--- config.mk ---
export PLATFORM = asap7
export DESIGN_NAME = count_arbiter
export DESIGN_NICKNAME = d
export VERILOG_FILES = /design/src/rtl/count_arbiter.sv
export SDC_FILE = /design/constraint.sdc
export NUM_CORES = 1
export LEC_CHECK = 0
export ABC_CLOCK_PERIOD_IN_PS = 398
export BUFFER_PORTS_ARGS = -buffer_cell BUFx2_ASAP7_75t_R
export CAP_MARGIN = 30
export CORE_ASPECT_RATIO = 1.75
export CORE_MARGIN = 1.5
export CORE_UTILIZATION = 30
export CORNER = TC
export DETAILED_ROUTE_END_ITERATION = 10
export PLACE_DENSITY = 0.49
export SYNTH_ARGS = -nofsm -noshare
export SYNTH_HDL_FRONTEND = slang
export SYNTH_SLANG_ARGS = --single-unit
--- constraint.sdc ---
# times in ps, capacitances in fF
create_clock -name clk -period 398 [get_ports clk]
set_clock_uncertainty 15 [all_clocks]
set_input_delay 79.6 -clock clk [delete_from_list [all_inputs] [get_ports clk]]
set_output_delay 79.6 -clock clk [all_outputs]
set_load 1 [all_outputs]
--- src/rtl/count_arbiter.sv ---
`default_nettype none
// ============================================================================
// Module      : count_arbiter
// Description : Round-robin arbiter that lends one shared external up-counter
//               to NREQ requesters. The winner's requested tick count is
//               latched at grant. The counter enable is then driven until the
//               counter has advanced by that many ticks, and a one-cycle
//               one-hot done pulse goes to the winner. The counter is never
//               reset. Progress is measured as a modulo distance from the
//               count value latched at grant, so counter rollover is
//               transparent.
//
// Ports       : clk        - system clock, rising edge
//               rst        - asynchronous active-high reset
//               req        - per-requester request level [NREQ]
//               len        - per-requester tick count, requester i uses
//                            len[i*CW +: CW]
//               ctr_count  - live value of the shared counter [CW]
//               ctr_enable - enable to the shared counter
//               grant      - one-hot current owner, zero when idle [NREQ]
//               done       - one-hot one-cycle completion pulse [NREQ]
//               busy       - high while a job is running or completing
//               err        - one-cycle stall timeout pulse
//                            (present only with COUNT_ARB_TIMEOUT_EN)
//
// Options     : COUNT_ARB_TIMEOUT_EN - when defined, adds the err output.
//               A job is abandoned if the counter does not move for more
//               than TIMEOUT consecutive RUN cycles.
//
// Revision    : 1.0 - initial release
// ============================================================================
module count_arbiter #(
    parameter int NREQ    = 4,
    parameter int CW      = 4,
    parameter int TIMEOUT = 3
) (
    input  logic               clk,
    input  logic               rst,
    input  logic [NREQ-1:0]    req,
    input  logic [NREQ*CW-1:0] len,
    input  logic [CW-1:0]      ctr_count,
    output logic               ctr_enable,
    output logic [NREQ-1:0]    grant,
    output logic [NREQ-1:0]    done,
    output logic               busy
`ifdef COUNT_ARB_TIMEOUT_EN
    ,
    output logic               err
`endif
);

    localparam int c_IW = (NREQ > 1) ? $clog2(NREQ) : 1;

    typedef enum logic [1:0] {
        ST_IDLE = 2'd0,
        ST_RUN  = 2'd1,
        ST_DONE = 2'd2
    } state_t;

    state_t            r_state;
    state_t            w_state_nxt;
    logic [NREQ-1:0]   r_grant;
    logic [CW-1:0]     r_len;
    logic [CW-1:0]     r_base;
    logic [c_IW-1:0]   r_last;

    logic              w_any;
    logic [c_IW-1:0]   w_win;
    logic [NREQ-1:0]   w_win_oh;
    logic [CW-1:0]     w_len_win;
    logic [CW-1:0]     w_elapsed;
    logic              w_owner_req;
    logic              w_load;
    logic              w_timeout;

    // Index of the requester 'step' positions after 'last', wrapping at NREQ.
    function automatic logic [c_IW-1:0] rr_idx(input logic [c_IW-1:0] last,
                                               input int step);
        return c_IW'((int'(last) + step) % NREQ);
    endfunction

    // Round-robin search: start just after the previous winner so the most
    // recently served requester has the lowest priority.
    always_comb begin
        w_any = 1'b0;
        w_win = '0;
        for (int i = 1; i <= NREQ; i++) begin
            if (!w_any && req[rr_idx(r_last, i)]) begin
                w_any = 1'b1;
                w_win = rr_idx(r_last, i);
            end
        end
    end

    assign w_win_oh    = {{(NREQ-1){1'b0}}, 1'b1} << w_win;
    assign w_len_win   = len[w_win*CW +: CW];
    // Ticks delivered so far; modulo arithmetic hides counter rollover.
    assign w_elapsed   = ctr_count - r_base;
    assign w_owner_req = |(req & r_grant);

`ifdef COUNT_ARB_TIMEOUT_EN
    localparam int c_SW = $clog2(TIMEOUT + 2);

    logic [CW-1:0]     r_prev_count;
    logic [c_SW-1:0]   r_stall;
    logic [c_SW-1:0]   w_stall_nxt;
    logic              r_err;
    logic              w_stall_trip;

    // Stall run length, saturating just above the limit. It is held at zero
    // outside RUN, so it starts clean on every entry to RUN. The first RUN
    // cycle always compares equal because the previous sample was the base.
    always_comb begin
        w_stall_nxt = '0;
        if (r_state == ST_RUN && ctr_count == r_prev_count) begin
            if (r_stall == c_SW'(TIMEOUT + 1)) begin
                w_stall_nxt = r_stall;
            end else begin
                w_stall_nxt = r_stall + c_SW'(1);
            end
        end
    end

    assign w_stall_trip = (w_stall_nxt > c_SW'(TIMEOUT));

    always_ff @(posedge clk or posedge rst) begin
        if (rst) begin
            r_prev_count <= '0;
            r_stall      <= '0;
            r_err        <= 1'b0;
        end else begin
            r_prev_count <= ctr_count;
            r_stall      <= w_stall_nxt;
            r_err        <= w_timeout;
        end
    end

    assign err = r_err;
`else
    logic w_stall_trip;
    assign w_stall_trip = 1'b0;
`endif

    // Next-state logic
    always_comb begin
        w_state_nxt = r_state;
        w_load      = 1'b0;
        w_timeout   = 1'b0;
        case (r_state)
            ST_IDLE: begin
                if (w_any) begin
                    w_load      = 1'b1;
                    w_state_nxt = (w_len_win == '0) ? ST_DONE : ST_RUN;
                end
            end
            ST_RUN: begin
                // The enable is high in this cycle, so reaching L-1 here
                // means the counter takes its L-th tick on this edge.
                if (!w_owner_req) begin
                    w_state_nxt = ST_IDLE;
                end else if (w_elapsed == r_len - CW'(1)) begin
                    w_state_nxt = ST_DONE;
                end else if (w_stall_trip) begin
                    w_state_nxt = ST_IDLE;
                    w_timeout   = 1'b1;
                end
            end
            ST_DONE: begin
                w_state_nxt = ST_IDLE;
            end
            default: begin
                w_state_nxt = ST_IDLE;
            end
        endcase
    end

    // State and job registers
    always_ff @(posedge clk or posedge rst) begin
        if (rst) begin
            r_state <= ST_IDLE;
            r_grant <= '0;
            r_len   <= '0;
            r_base  <= '0;
            r_last  <= c_IW'(NREQ - 1);
        end else begin
            r_state <= w_state_nxt;
            if (w_load) begin
                r_grant <= w_win_oh;
                r_len   <= w_len_win;
                r_base  <= ctr_count;
                r_last  <= w_win;
            end else if (w_state_nxt == ST_IDLE) begin
                r_grant <= '0;
            end
        end
    end

    assign ctr_enable = (r_state == ST_RUN);
    assign busy       = (r_state != ST_IDLE);
    assign grant      = r_grant;
    assign done       = (r_state == ST_DONE) ? r_grant : '0;

endmodule
`default_nettype wire

--- asap7_excerpts/config.mk ---
# Some lines of asap7/config.mk
# A value set with ?= is a default, which the design's own settings replace.
export DONT_USE_CELLS          = *x1p*_ASAP7* *xp*_ASAP7*
export DONT_USE_CELLS          += SDF* ICG*
export IO_PLACER_H             ?= M4
export IO_PLACER_V             ?= M5
export PLACE_DENSITY ?= 0.60
export MIN_ROUTING_LAYER       ?= M2
export MIN_CLK_ROUTING_LAYER   ?= M4
export MAX_ROUTING_LAYER       ?= M7
--- asap7_excerpts/tech.lef ---
# Some lines of asap7/lef/asap7_tech_1x_201209.lef
LAYER M2
  TYPE ROUTING ;
  DIRECTION HORIZONTAL ;
  WIDTH 0.018 ;
  PITCH 0.045 0.036 ;
END M2
LAYER M3
  TYPE ROUTING ;
  DIRECTION VERTICAL ;
  PITCH 0.036 ;
  WIDTH 0.018 ;
END M3
LAYER M4
  TYPE ROUTING ;
  DIRECTION HORIZONTAL ;
  PITCH 0.048 ;
  WIDTH 0.024 ;
END M4
LAYER M5
  TYPE ROUTING ;
  DIRECTION VERTICAL ;
  PITCH 0.048 ;
  WIDTH 0.024 ;
END M5
LAYER M6
  TYPE ROUTING ;
  DIRECTION HORIZONTAL ;
  PITCH 0.064 ;
  WIDTH 0.032 ;
END M6
LAYER M7
  TYPE ROUTING ;
  DIRECTION VERTICAL ;
  PITCH 0.064 ;
  WIDTH 0.032 ;
  TYPE ROUTING ;
  DIRECTION VERTICAL ;
END M7
# Some lines of asap7/lef/asap7sc7p5t_28_R_1x_220121a.lef
SITE asap7sc7p5t
  CLASS CORE ;
  SIZE 0.054 BY 0.270 ;
END asap7sc7p5t
--- asap7_excerpts/setRC.tcl ---
# Some lines of asap7/setRC.tcl
# kohm/um and fF/um, for estimates until the routed wires are extracted.
set_layer_rc -layer M2 -resistance 4.62311E-02 -capacitance 1.84542E-01
set_layer_rc -layer M3 -resistance 3.63251E-02 -capacitance 1.53955E-01
set_layer_rc -layer M4 -resistance 2.03083E-02 -capacitance 1.89434E-01
set_layer_rc -layer M5 -resistance 1.93005E-02 -capacitance 1.71593E-01
set_layer_rc -layer M6 -resistance 1.18619E-02 -capacitance 1.76146E-01
set_layer_rc -layer M7 -resistance 1.25311E-02 -capacitance 1.47030E-01
set_wire_rc -signal -resistance 3.23151E-02 -capacitance 1.73323E-01
set_wire_rc -clock -resistance 5.13971E-02 -capacitance 1.44549E-01
--- asap7_excerpts/cells.lib ---
/* An excerpt, not the whole library; the values are those that the flow read. Cells: for some kinds
   of gate, the type with the most instances after synthesis of run 1. It also covers part of the
   worst setup path after layout of run 1. Some of that path's arcs have their delay table, with
   only the index points near the path's slews and loads. Where several tables fit an arc's edges,
   the slowest sets its delay; tables that set no delay on this path are left out. Units and nominal
   conditions, the same in each file, are given once. Everything else is left out. */
/* asap7/lib/NLDM/asap7sc7p5t_AO_RVT_TT_nldm_211120.lib.gz */
library (asap7sc7p5t_AO_RVT_TT_nldm_211120) {
  delay_model : table_lookup;
  capacitive_load_unit (1,ff);
  leakage_power_unit : "1pW";
  time_unit : "1ps";
  voltage_unit : "1V";
  nom_temperature : 25;
  nom_voltage : 0.7;
  operating_conditions (PVT_0P7V_25C) {
    process : 1;
    temperature : 25;
    voltage : 0.7;
  }
  lu_table_template (delay_template_7x7_x1) {
    variable_1 : input_net_transition;
    variable_2 : total_output_net_capacitance;
  }
  cell (AO21x1_ASAP7_75t_R) {
    area : 0.08748;
    leakage_power () {
      value : 121.333;
    }
    pin (Y) {
      direction : output;
      function : "(A1 * A2) + (B)";
    }
    pin (A1) {
      direction : input;
      capacitance : 0.556025;
      rise_capacitance : 0.556025;
      fall_capacitance : 0.547479;
    }
    pin (A2) {
      direction : input;
      capacitance : 0.57002;
      rise_capacitance : 0.57002;
      fall_capacitance : 0.56961;
    }
    pin (B) {
      direction : input;
      capacitance : 0.570737;
      rise_capacitance : 0.56451;
      fall_capacitance : 0.570737;
    }
  }
  cell (AO32x1_ASAP7_75t_R) {
    area : 0.11664;
    pin (Y) {
      direction : output;
      function : "(A1 * A2 * A3) + (B1 * B2)";
      timing () {
        related_pin : "B1";
        timing_sense : positive_unate;
        timing_type : combinational;
        when : "(A1 * A2 * !A3 * B2)";
        cell_fall (delay_template_7x7_x1) {
          index_1 ("10, 20, 40");
          index_2 ("0.72, 1.44");
          values ( \
            "29.5465, 33.0748", \
            "32.463, 35.9005", \
            "38.9899, 42.4135" \
          );
        }
      }
    }
    pin (A1) {
      direction : input;
      capacitance : 0.502399;
      rise_capacitance : 0.498511;
      fall_capacitance : 0.502399;
    }
    pin (A2) {
      direction : input;
      capacitance : 0.416872;
      rise_capacitance : 0.416872;
      fall_capacitance : 0.413182;
    }
    pin (A3) {
      direction : input;
      capacitance : 0.465327;
      rise_capacitance : 0.465327;
      fall_capacitance : 0.461051;
    }
    pin (B1) {
      direction : input;
      capacitance : 0.443051;
      rise_capacitance : 0.443051;
      fall_capacitance : 0.443037;
    }
    pin (B2) {
      direction : input;
      capacitance : 0.401133;
      rise_capacitance : 0.401133;
      fall_capacitance : 0.395474;
    }
  }
}
/* asap7/lib/NLDM/asap7sc7p5t_INVBUF_RVT_TT_nldm_220122.lib.gz */
library (asap7sc7p5t_INVBUF_RVT_TT_nldm_211120) {
  lu_table_template (delay_template_7x7_x1) {
    variable_1 : input_net_transition;
    variable_2 : total_output_net_capacitance;
  }
  cell (INVx1_ASAP7_75t_R) {
    area : 0.04374;
    leakage_power () {
      value : 51.1588;
    }
    pin (Y) {
      direction : output;
      function : "!A";
      timing () {
        related_pin : "A";
        timing_sense : negative_unate;
        timing_type : combinational;
        cell_rise (delay_template_7x7_x1) {
          index_1 ("40, 80");
          index_2 ("2.88, 5.76");
          values ( \
            "28.2361, 39.9619", \
            "38.7407, 54.3196" \
          );
        }
      }
    }
    pin (A) {
      direction : input;
      capacitance : 0.619928;
      rise_capacitance : 0.619928;
      fall_capacitance : 0.619647;
    }
  }
}
/* asap7/lib/NLDM/asap7sc7p5t_OA_RVT_TT_nldm_211120.lib.gz */
library (asap7sc7p5t_OA_RVT_TT_nldm_211120) {
  lu_table_template (delay_template_7x7_x1) {
    variable_1 : input_net_transition;
    variable_2 : total_output_net_capacitance;
  }
  cell (OA31x2_ASAP7_75t_R) {
    area : 0.2187;
    pin (Y) {
      direction : output;
      function : "(A1 * B1) + (A2 * B1) + (A3 * B1)";
      timing () {
        related_pin : "A3";
        timing_sense : positive_unate;
        timing_type : combinational;
        cell_fall (delay_template_7x7_x1) {
          index_1 ("5, 10, 20, 40");
          index_2 ("1.44, 2.88");
          values ( \
            "23.706, 27.2426", \
            "24.9254, 28.4735", \
            "27.7707, 31.3022", \
            "32.913, 36.5482" \
          );
        }
      }
    }
    pin (A1) {
      direction : input;
      capacitance : 0.881756;
      rise_capacitance : 0.865563;
      fall_capacitance : 0.881756;
    }
    pin (A2) {
      direction : input;
      capacitance : 0.886317;
      rise_capacitance : 0.871746;
      fall_capacitance : 0.886317;
    }
    pin (A3) {
      direction : input;
      capacitance : 1.06364;
      rise_capacitance : 1.06364;
      fall_capacitance : 1.06217;
    }
    pin (B1) {
      direction : input;
      capacitance : 0.5018;
      rise_capacitance : 0.5018;
      fall_capacitance : 0.494049;
    }
  }
}
/* asap7/lib/NLDM/asap7sc7p5t_SEQ_RVT_TT_nldm_220123.lib */
library (asap7sc7p5t_SEQ_RVT_TT_nldm_220123) {
  lu_table_template (delay_template_7x7) {
    variable_1 : input_net_transition;
    variable_2 : total_output_net_capacitance;
  }
  cell (DFFASRHQNx1_ASAP7_75t_R) {
    area : 0.37908;
    leakage_power () {
      value : 288.555;
    }
    pin (QN) {
      direction : output;
      function : "IQN";
      timing () {
        related_pin : "CLK";
        timing_sense : non_unate;
        timing_type : rising_edge;
        cell_fall (delay_template_7x7) {
          index_1 ("10, 20, 40");
          index_2 ("2.88, 5.76");
          values ( \
            "68.9454, 82.3745", \
            "72.3062, 85.7377", \
            "77.9739, 91.4094" \
          );
        }
      }
    }
    pin (CLK) {
      direction : input;
      capacitance : 0.462899;
      rise_capacitance : 0.462899;
      fall_capacitance : 0.461096;
    }
    pin (D) {
      direction : input;
      capacitance : 0.561679;
      rise_capacitance : 0.561679;
      fall_capacitance : 0.558755;
    }
    pin (RESETN) {
      direction : input;
      capacitance : 0.73979;
      rise_capacitance : 0.73979;
      fall_capacitance : 0.737324;
    }
    pin (SETN) {
      direction : input;
      capacitance : 1.07945;
      rise_capacitance : 1.07724;
      fall_capacitance : 1.07945;
    }
    ff (IQN,IQNN) {
      clear : "!SETN";
      clocked_on : "CLK";
      next_state : "!D";
      preset : "!RESETN";
    }
  }
}
/* asap7/lib/NLDM/asap7sc7p5t_SIMPLE_RVT_TT_nldm_211120.lib.gz */
library (asap7sc7p5t_SIMPLE_RVT_TT_nldm_211120) {
  lu_table_template (delay_template_7x7_x1) {
    variable_1 : input_net_transition;
    variable_2 : total_output_net_capacitance;
  }
  cell (AND2x2_ASAP7_75t_R) {
    area : 0.08748;
    leakage_power () {
      value : 149.786;
    }
    pin (Y) {
      direction : output;
      function : "(A * B)";
    }
    pin (A) {
      direction : input;
      capacitance : 0.483326;
      rise_capacitance : 0.483326;
      fall_capacitance : 0.470103;
    }
    pin (B) {
      direction : input;
      capacitance : 0.526322;
      rise_capacitance : 0.526025;
      fall_capacitance : 0.526322;
    }
  }
  cell (AND3x2_ASAP7_75t_R) {
    area : 0.10206;
    pin (Y) {
      direction : output;
      function : "(A * B * C)";
      timing () {
        related_pin : "B";
        timing_sense : positive_unate;
        timing_type : combinational;
        cell_rise (delay_template_7x7_x1) {
          index_1 ("20, 40, 80");
          index_2 ("2.88, 5.76, 11.52");
          values ( \
            "35.5937, 42.6091, 54.9426", \
            "40.0174, 47.0362, 59.3252", \
            "47.1305, 54.3106, 66.9038" \
          );
        }
      }
    }
    pin (A) {
      direction : input;
      capacitance : 0.590458;
      rise_capacitance : 0.589166;
      fall_capacitance : 0.590458;
    }
    pin (B) {
      direction : input;
      capacitance : 0.550805;
      rise_capacitance : 0.550805;
      fall_capacitance : 0.539369;
    }
    pin (C) {
      direction : input;
      capacitance : 0.584114;
      rise_capacitance : 0.584114;
      fall_capacitance : 0.571866;
    }
  }
}
=== Use of the excerpt's cells after synthesis of run 1 ===
{| class="wikitable"
|+ Instances and area
! cell !! number !! total area (sq um)
|-
| DFFASRHQNx1 || 16 || 6.065
|-
| INVx1 || 15 || 0.656
|-
| AND2x2 || 14 || 1.225
|-
| AO21x1 || 7 || 0.612
|-
| OA31x2 || 5 || 1.094
|-
| AO32x1 || 5 || 0.583
|-
| AND3x2 || 1 || 0.102
|-
| other types (23) || 62 || 7.465
|-
| all cells || 125 || 17.802
|}

=== Worst setup path after layout of run 1, arc by arc ===
Loads are pin plus wire capacitance. Wire resistance can move a delay away from a plain table lookup.

* Path type: register to register
* Clock arrival at the launching flip-flop: 42.1 ps

{| class="wikitable"
|+ Arcs
! cell !! timing arc !! transitions !! input wire delay (ps) !! input transition (ps) !! fanout !! load capacitance (fF) !! arc delay (ps) !! output arrival (ps)
|-
| DFFASRHQNx1 || CLK->QN || rise->fall || 0.0 || 26.0 || 5 || 4.31 || 80.2 || 122.3
|-
| INVx1 || A->Y || fall->rise || 0.7 || 50.1 || 4 || 3.20 || 32.2 || 155.2
|-
| AND3x2 || B->Y || rise->rise || 0.4 || 39.6 || 6 || 4.21 || 43.0 || 198.6
|-
| OAI21x1 || A1->Y || rise->fall || 0.2 || 28.2 || 10 || 8.05 || 33.6 || 232.3
|-
| AND2x2 || B->Y || fall->fall || 1.7 || 60.9 || 1 || 1.22 || 35.0 || 269.1
|-
| OA31x2 || A3->Y || fall->fall || 0.1 || 10.9 || 2 || 1.35 || 24.9 || 294.2
|-
| OR4x1 || D->Y || fall->fall || 0.1 || 12.9 || 2 || 2.64 || 47.5 || 341.8
|-
| AO32x1 || B1->Y || fall->fall || 0.5 || 28.0 || 1 || 0.66 || 34.8 || 377.0
|}

* Data arrival time: 377.1 ps
* Required time: 422.9 ps
* Setup slack: 45.8 ps

==> out/results.ini, run 1 <==
[clocking]
hold_buffers = 0
numClockSinks = 16
cts_resized = 0
htree_levels = 1
cts_setup_buffers = 0
clk_latency_ps = 43
clkTransAtPathRegs_ps = 28
cts_buffer_depth = 2
cts_tree = done
clock-root-buffer = BUFx2
numCtsBuffers = 3

[synthesis]
ys_seq_area_frac = 0.341
yosys-top-cells-area = DFFASRHQNx1 34%, AND2x2 6.9%, OA31x2 6.1%
synthCells = 125
synth_seq_cells = 16
synth-warning-count = 1
synth_top_area_share = 0.341
synth_area_per_cell_um2 = 0.142
synth_cell_types = 30
syn-cell-area_um2 = 17.8
synth_area_leader_cell = DFFASRHQNx1

[layout]
final_cell_count_no_fill = 248
num-fill-cells = 310
fin_nets = 204
n_antenna_cell = 0
layout-drive-gt1-share = 0.466
syn_to_final_growth_pct = 29.6

[floorplan]
initial_core_util = 0.308
ios = 36
rows = 37
coreArea_um2 = 57.7
die_w_um = 8.82
die_height_um = 13.2
dieArea_um2 = 116

[sta]
relSlewSlack = 0.547
fin_setup_tns_ps = 0
finalWorstSetupSlack_ps = 45.8
period_needed_ps = 352
fmax_ghz = 2.84
rsz0062_at_grt = false
worst_slew_pin_slew_ps = 145
holdWs_ps = 44.4
setup_viol_count_final = 0
slew_violations = 0
hold_viol_final = 0
fin_crit_sh = 0.885

[power_and_ir_drop]
power_leakage_nw = 13.9
power_frac_comb = 0.639
power_uw = 348
p_sw_frac = 0.410
switchingPower_uw = 143
peakVddDrop_mv = 5.09
clock_power_share = 0.063
internal-power_uw = 205
pwr_density_cell_nw_per_um2 = 15100
power_frac_seq = 0.298

[setup_path]
end_kind = flip-flop
path_max_fanout = 10
reg2reg_from = r_last[1]
arrival_ps = 377
worstSetupPathType = reg -> reg
critPathLaunch = r_last[1]
worstPathRequired_ps = 423
start_kind = flip-flop

[drt]
final_antenna_net_count = 0
drc = 0
drt_first_pass_iters = 3
vias = 1333
drt_iter0_markers = 35
routed_wl_um = 405
avgViaCountPerCell = 5.38
avgRoutedWirePerCell_um = 1.63

[global_routing]
first_global_vias = 1394
grt_overflow = 0
grt_pass1_wl_um = 662
grt.total_usage = 0.0444
grt_max_degree = 17

[outcome]
outcome = completed

[placement]
dpl.cell_count = 245
place_ws_ps = 24.7
place.gp.congestion = 0.497
dp_hpwl_um = 345
port_buffers = 35

[hold_path]
hold_path_class = in -> reg
hold_start = ctr_count[0]

[flow_run]
cap_violations = 0

==> worst paths after layout <==
kind / end / slack, ps / cells after the start
max: r_state[0] / 46 / 7
min: r_base[0] / 44 / 2
max reg2reg: r_state[0] / 46 / 7
min reg2reg: grant[2] / 58 / 2
max in group asynchronous: r_last[0] / 252 / 2
min in group asynchronous: r_base[3] / 51 / 2
==> worst max-delay path, cell delays in order (launching register included) <==
cell         delay [ps]
DFFASRHQNx1          80
INVx1                32
AND3x2               43
OAI21x1              34
AND2x2               35
OA31x2               25
OR4x1                48
AO32x1               35
==> layout by cell type (no fill, tap or decap), types with 5 or more instances in the layout <==
cell type and n:
BUFx2 38, DFFASRHQNx1 16, TIEHIx1 16, INVx1 15, AND2x2 14, AND3x1 8, NAND2x1 7, AO21x1 7
OA21x2 6, OA31x2 5, AO32x1 5
==> power groups by stage <==
stage / logic (mW) / clock network, mW / registers (mW)
6_report: 0.223 / 0.0218 / 0.104
5_1_grt: 0.235 / 0.0238 / 0.106
4_1_cts: 0.225 / 0.0227 / 0.104
3_5_place_dp: 0.224 / 0 / 0.105
3_3_place_gp: 0.221 / 0 / 0.105
2_1_floorplan: 0.199 / 0 / 0.0983
==> per-layer routing <==
metal	up-vias	wire [um]	part of all wire	track usage
M3	63	221	0.55	0.0990
M4	17	38	0.094	0.0237
M1	523	-	-	-
M6	0	0	0	0
M2	730	128	0.32	0.0751
M7	-	0	0	0
M5	0	17	0.042	0.0170
==> synth_stat cells, drive strengths merged <==
cell,n
AND2,14
AND3,9
AND4,1
AO21,7
AO211,4
AO22,2
AO221,2
AO32,5
AOI221,1
BUF,4
DFFASRHQN,16
FA,2
INV,15
NAND2,7
NAND3,1
NOR2,3
OA21,6
OA211,4
OA31,5
OAI21,3
OAI22,1
OR2,2
OR3,1
OR4,1
OR5,1
TIEHI,1
XNOR2,4
XOR2,3
==> metrics by stage <==
step                 util  cell area [um2]
global route        0.400             23.1
detailed placement  0.396             22.9
floorplan               -             18.5
finish              0.400             23.1
global placement    0.396             22.9
CTS                 0.400             23.1
==> cell type report <==
type	count	area (um2)	share of cell area
tie cells	16	0.700	0.0303
inverters	15	0.656	0.0284
repair buffers	35	2.55	0.111
clock buffers	3	0.219	0.00948
multi-input cells	89	10.7	0.465
flip-flops and latches	16	6.07	0.263
well taps	74	2.16	0.0935
==> flip-flops by register name (all words and copies together) (netlist names) <==
register and flops:
r_last 2, r_state 2, r_base 4, r_len 4, grant 4
==> cell families after synthesis <==
group / Yosys count / synth area share
AOI/OAI and AO/OA: 40 / 0.312
xor gates and xnor gates: 7 / 0.0631
adders and majority gates: 2 / 0.0229
buffers and inverters: 19 / 0.0541
DFF: 16 / 0.341
other: 1 / 0.00246
and+or+nand+nor: 40 / 0.205
Note: power is estimated with default switching activity, not from simulation.
==> run 2: changes to the inputs <==
--- a/config.mk
+++ b/config.mk
@@ -5,7 +5,7 @@
 export SDC_FILE = /design/constraint.sdc
 export NUM_CORES = 1
 export LEC_CHECK = 0
-export ABC_CLOCK_PERIOD_IN_PS = 398
+export ABC_CLOCK_PERIOD_IN_PS = 340
 export BUFFER_PORTS_ARGS = -buffer_cell BUFx2_ASAP7_75t_R
 export CAP_MARGIN = 30
 export CORE_ASPECT_RATIO = 1.75
==> constraint.sdc (replaced) <==
# times in ps, capacitances in fF
create_clock -name clk -period 340 [get_ports clk]
set_clock_uncertainty 15 [all_clocks]
set_input_delay 68 -clock clk [delete_from_list [all_inputs] [get_ports clk]]
set_output_delay 68 -clock clk [all_outputs]
set_load 1 [all_outputs]
==> out/results.ini, run 2 (synthesized netlist as in run 1, its figures left out) <==
[placement]
place.gp.congestion = 0.503  ; +1.2%
port_buffers = 35  ; unchanged
dp_hpwl_um = 374  ; +8.1%
place_ws_ps = -23.6  ; -48.4 ps

[global_routing]
grt_util_m4 = 0.0237  ; unchanged
top_usage_layer = M3
grt.total_usage = 0.0466  ; +0.00216
grt_pass1_wl_um = 695  ; +5.0%
first_global_vias = 1446  ; +3.7%
globalRoutem2Util = 0.0774  ; +0.00222
grt_overflow = 0  ; unchanged
grt_max_degree = 17  ; unchanged
gr-usage-m3 = 0.106  ; +0.00718

[setup_path]
worstPathRequired_ps = 370  ; -53 ps
arrival_ps = 370  ; -7 ps
worstSetupPathType = reg -> reg
reg2reg_depth = 7  ; unchanged
path_max_fanout = 5  ; -5
start_kind = flip-flop
end_kind = flip-flop

[drt]
avgRoutedWirePerCell_um = 1.62  ; -0.55%
drt_first_pass_iters = 2  ; -1
final_antenna_net_count = 0  ; unchanged
drc = 0  ; unchanged
avgViaCountPerCell = 5.31  ; -1.2%
drt_iter0_markers = 26  ; -26%
routed_wl_um = 432  ; +6.7%
vias = 1413  ; +6.0%

[hold_path]
hold_depth = 2  ; unchanged
hold_path_class = in -> reg

[floorplan]
initial_core_util = 0.308  ; unchanged
die_height_um = 13.2  ; unchanged
rows = 37  ; unchanged
ios = 36  ; unchanged
die_w_um = 8.82  ; unchanged
dieArea_um2 = 116  ; unchanged
coreArea_um2 = 57.7  ; unchanged

[clocking]
clock-root-buffer = BUFx2
clk_latency_ps = 45  ; +3 ps
cts_buffer_depth = 2  ; unchanged
numCtsBuffers = 3  ; unchanged
htree_levels = 1  ; unchanged
clkTransAtPathRegs_ps = 31  ; +4 ps
numClockSinks = 16  ; unchanged
cts_tree = done

[sta]
slew_violations = 0  ; unchanged
setup_viol_count_final = 1  ; +1
finalWorstSetupSlack_ps = -0.459  ; -46.3 ps
period_needed_ps = 340  ; -11.7 ps
worst_slew_pin_slew_ps = 149  ; +3.70 ps
rsz0062_at_grt = true
fmax_ghz = 2.94  ; +3.4%
holdWs_ps = 28.3  ; -16.1 ps
fin_crit_sh = 1.00  ; +0.116
hold_viol_final = 0  ; unchanged
relSlewSlack = 0.536  ; -0.0116

[power_and_ir_drop]
pwr_density_cell_nw_per_um2 = 18500  ; +23%
peakVddDrop_mv = 7.04  ; +38%
power_leakage_nw = 16.2  ; +17%
power_uw = 460  ; +32%

[layout]
layout-drive-gt1-share = 0.526  ; +0.0605
mostFrequentLayoutCells = 38 x BUFx2, 16 x DFFASRHQNx1, 16 x TIEHIx1, 16 x BUFx3
syn_to_final_growth_pct = 39.5
final_util = 0.430  ; +0.0303
n_antenna_cell = 0  ; unchanged
fin_nets = 221  ; +8.3%
final_common_cell = BUFx2

[flow_run]
cap_violations = 0  ; unchanged

[outcome]
outcome = finished with violations
violations = setup timing

## run 2: cell types whose count changed in the layout (fill, tap and decap cells not counted)
| cell | before | now |
|---|---|---|
| AO221x1 | 2 | 1 |
| AO221x2 | 0 | 1 |
| BUFx3 | 0 | 16 |
| BUFx6f | 0 | 1 |
| BUFx8 | 0 | 1 |
| INVx1 | 15 | 14 |
| INVx2 | 0 | 1 |
## run 2: layer usage
metal  wire (um)  vias to the layer above
M7             0                        -
M1             -                      558
M4            37                       20
M3           239                       59
M5            17                        0
M2           137                      776
M6             0                        0
## run 2: per-stage QoR
stage,area [um2],setup TNS (ps),instances
floorplan,18.5,0,140
finish,24.8,-0.459,266
detailed placement,24.3,-44.9,261
global placement,24.3,-37.4,261
CTS,24.7,-2.34,265
global route,24.8,-13.8,266
## run 2: critical path, stage by stage (launching register included)
cell and delay [ps]:
DFFASRHQNx1 83, AND2x2 33, AO21x1 24, AO221x2 44, AO211x2 27, OA31x2 28
OR4x1 47, AO32x1 35
## run 2: layout make-up
type                       count  area [um2]
sequential                    16        6.07
tap                           74        2.16
tie                           16       0.700
timing repair buffer          52        4.10
multi-input combinational     89        10.7
fill                         331        32.9
clock buffer                   4       0.394
inverter                      15       0.671
## run 2: where the power goes
part | internal (mW) | switching (mW)
logic | 0.170 | 0.135
clock network | 0.0189 | 0.0184
registers | 0.0931 | 0.0248
## run 2: path summary, 6_finish.rpt
path	endpoint	slack, ps	start
setup / recovery	r_state[0]	-0.5	r_last[1]
hold / removal	r_base[3]	28	ctr_count[3]
setup reg to reg	r_state[0]	-0.5	r_last[1]
hold reg to reg	r_base[3]	58	r_base[3]
max in group asynchronous	r_last[0]	203	rst
min in group asynchronous	grant[3]	36	rst
## run 2: timing repair
item / in CTS / in global routing
resized for setup: 2 / 0
hold endpoints to repair: 0 / 0
hold buffers: 0 / 0
setup buffers: 0 / 1
pin swaps: 0 / 0
setup endpoints to repair: 1 / 2
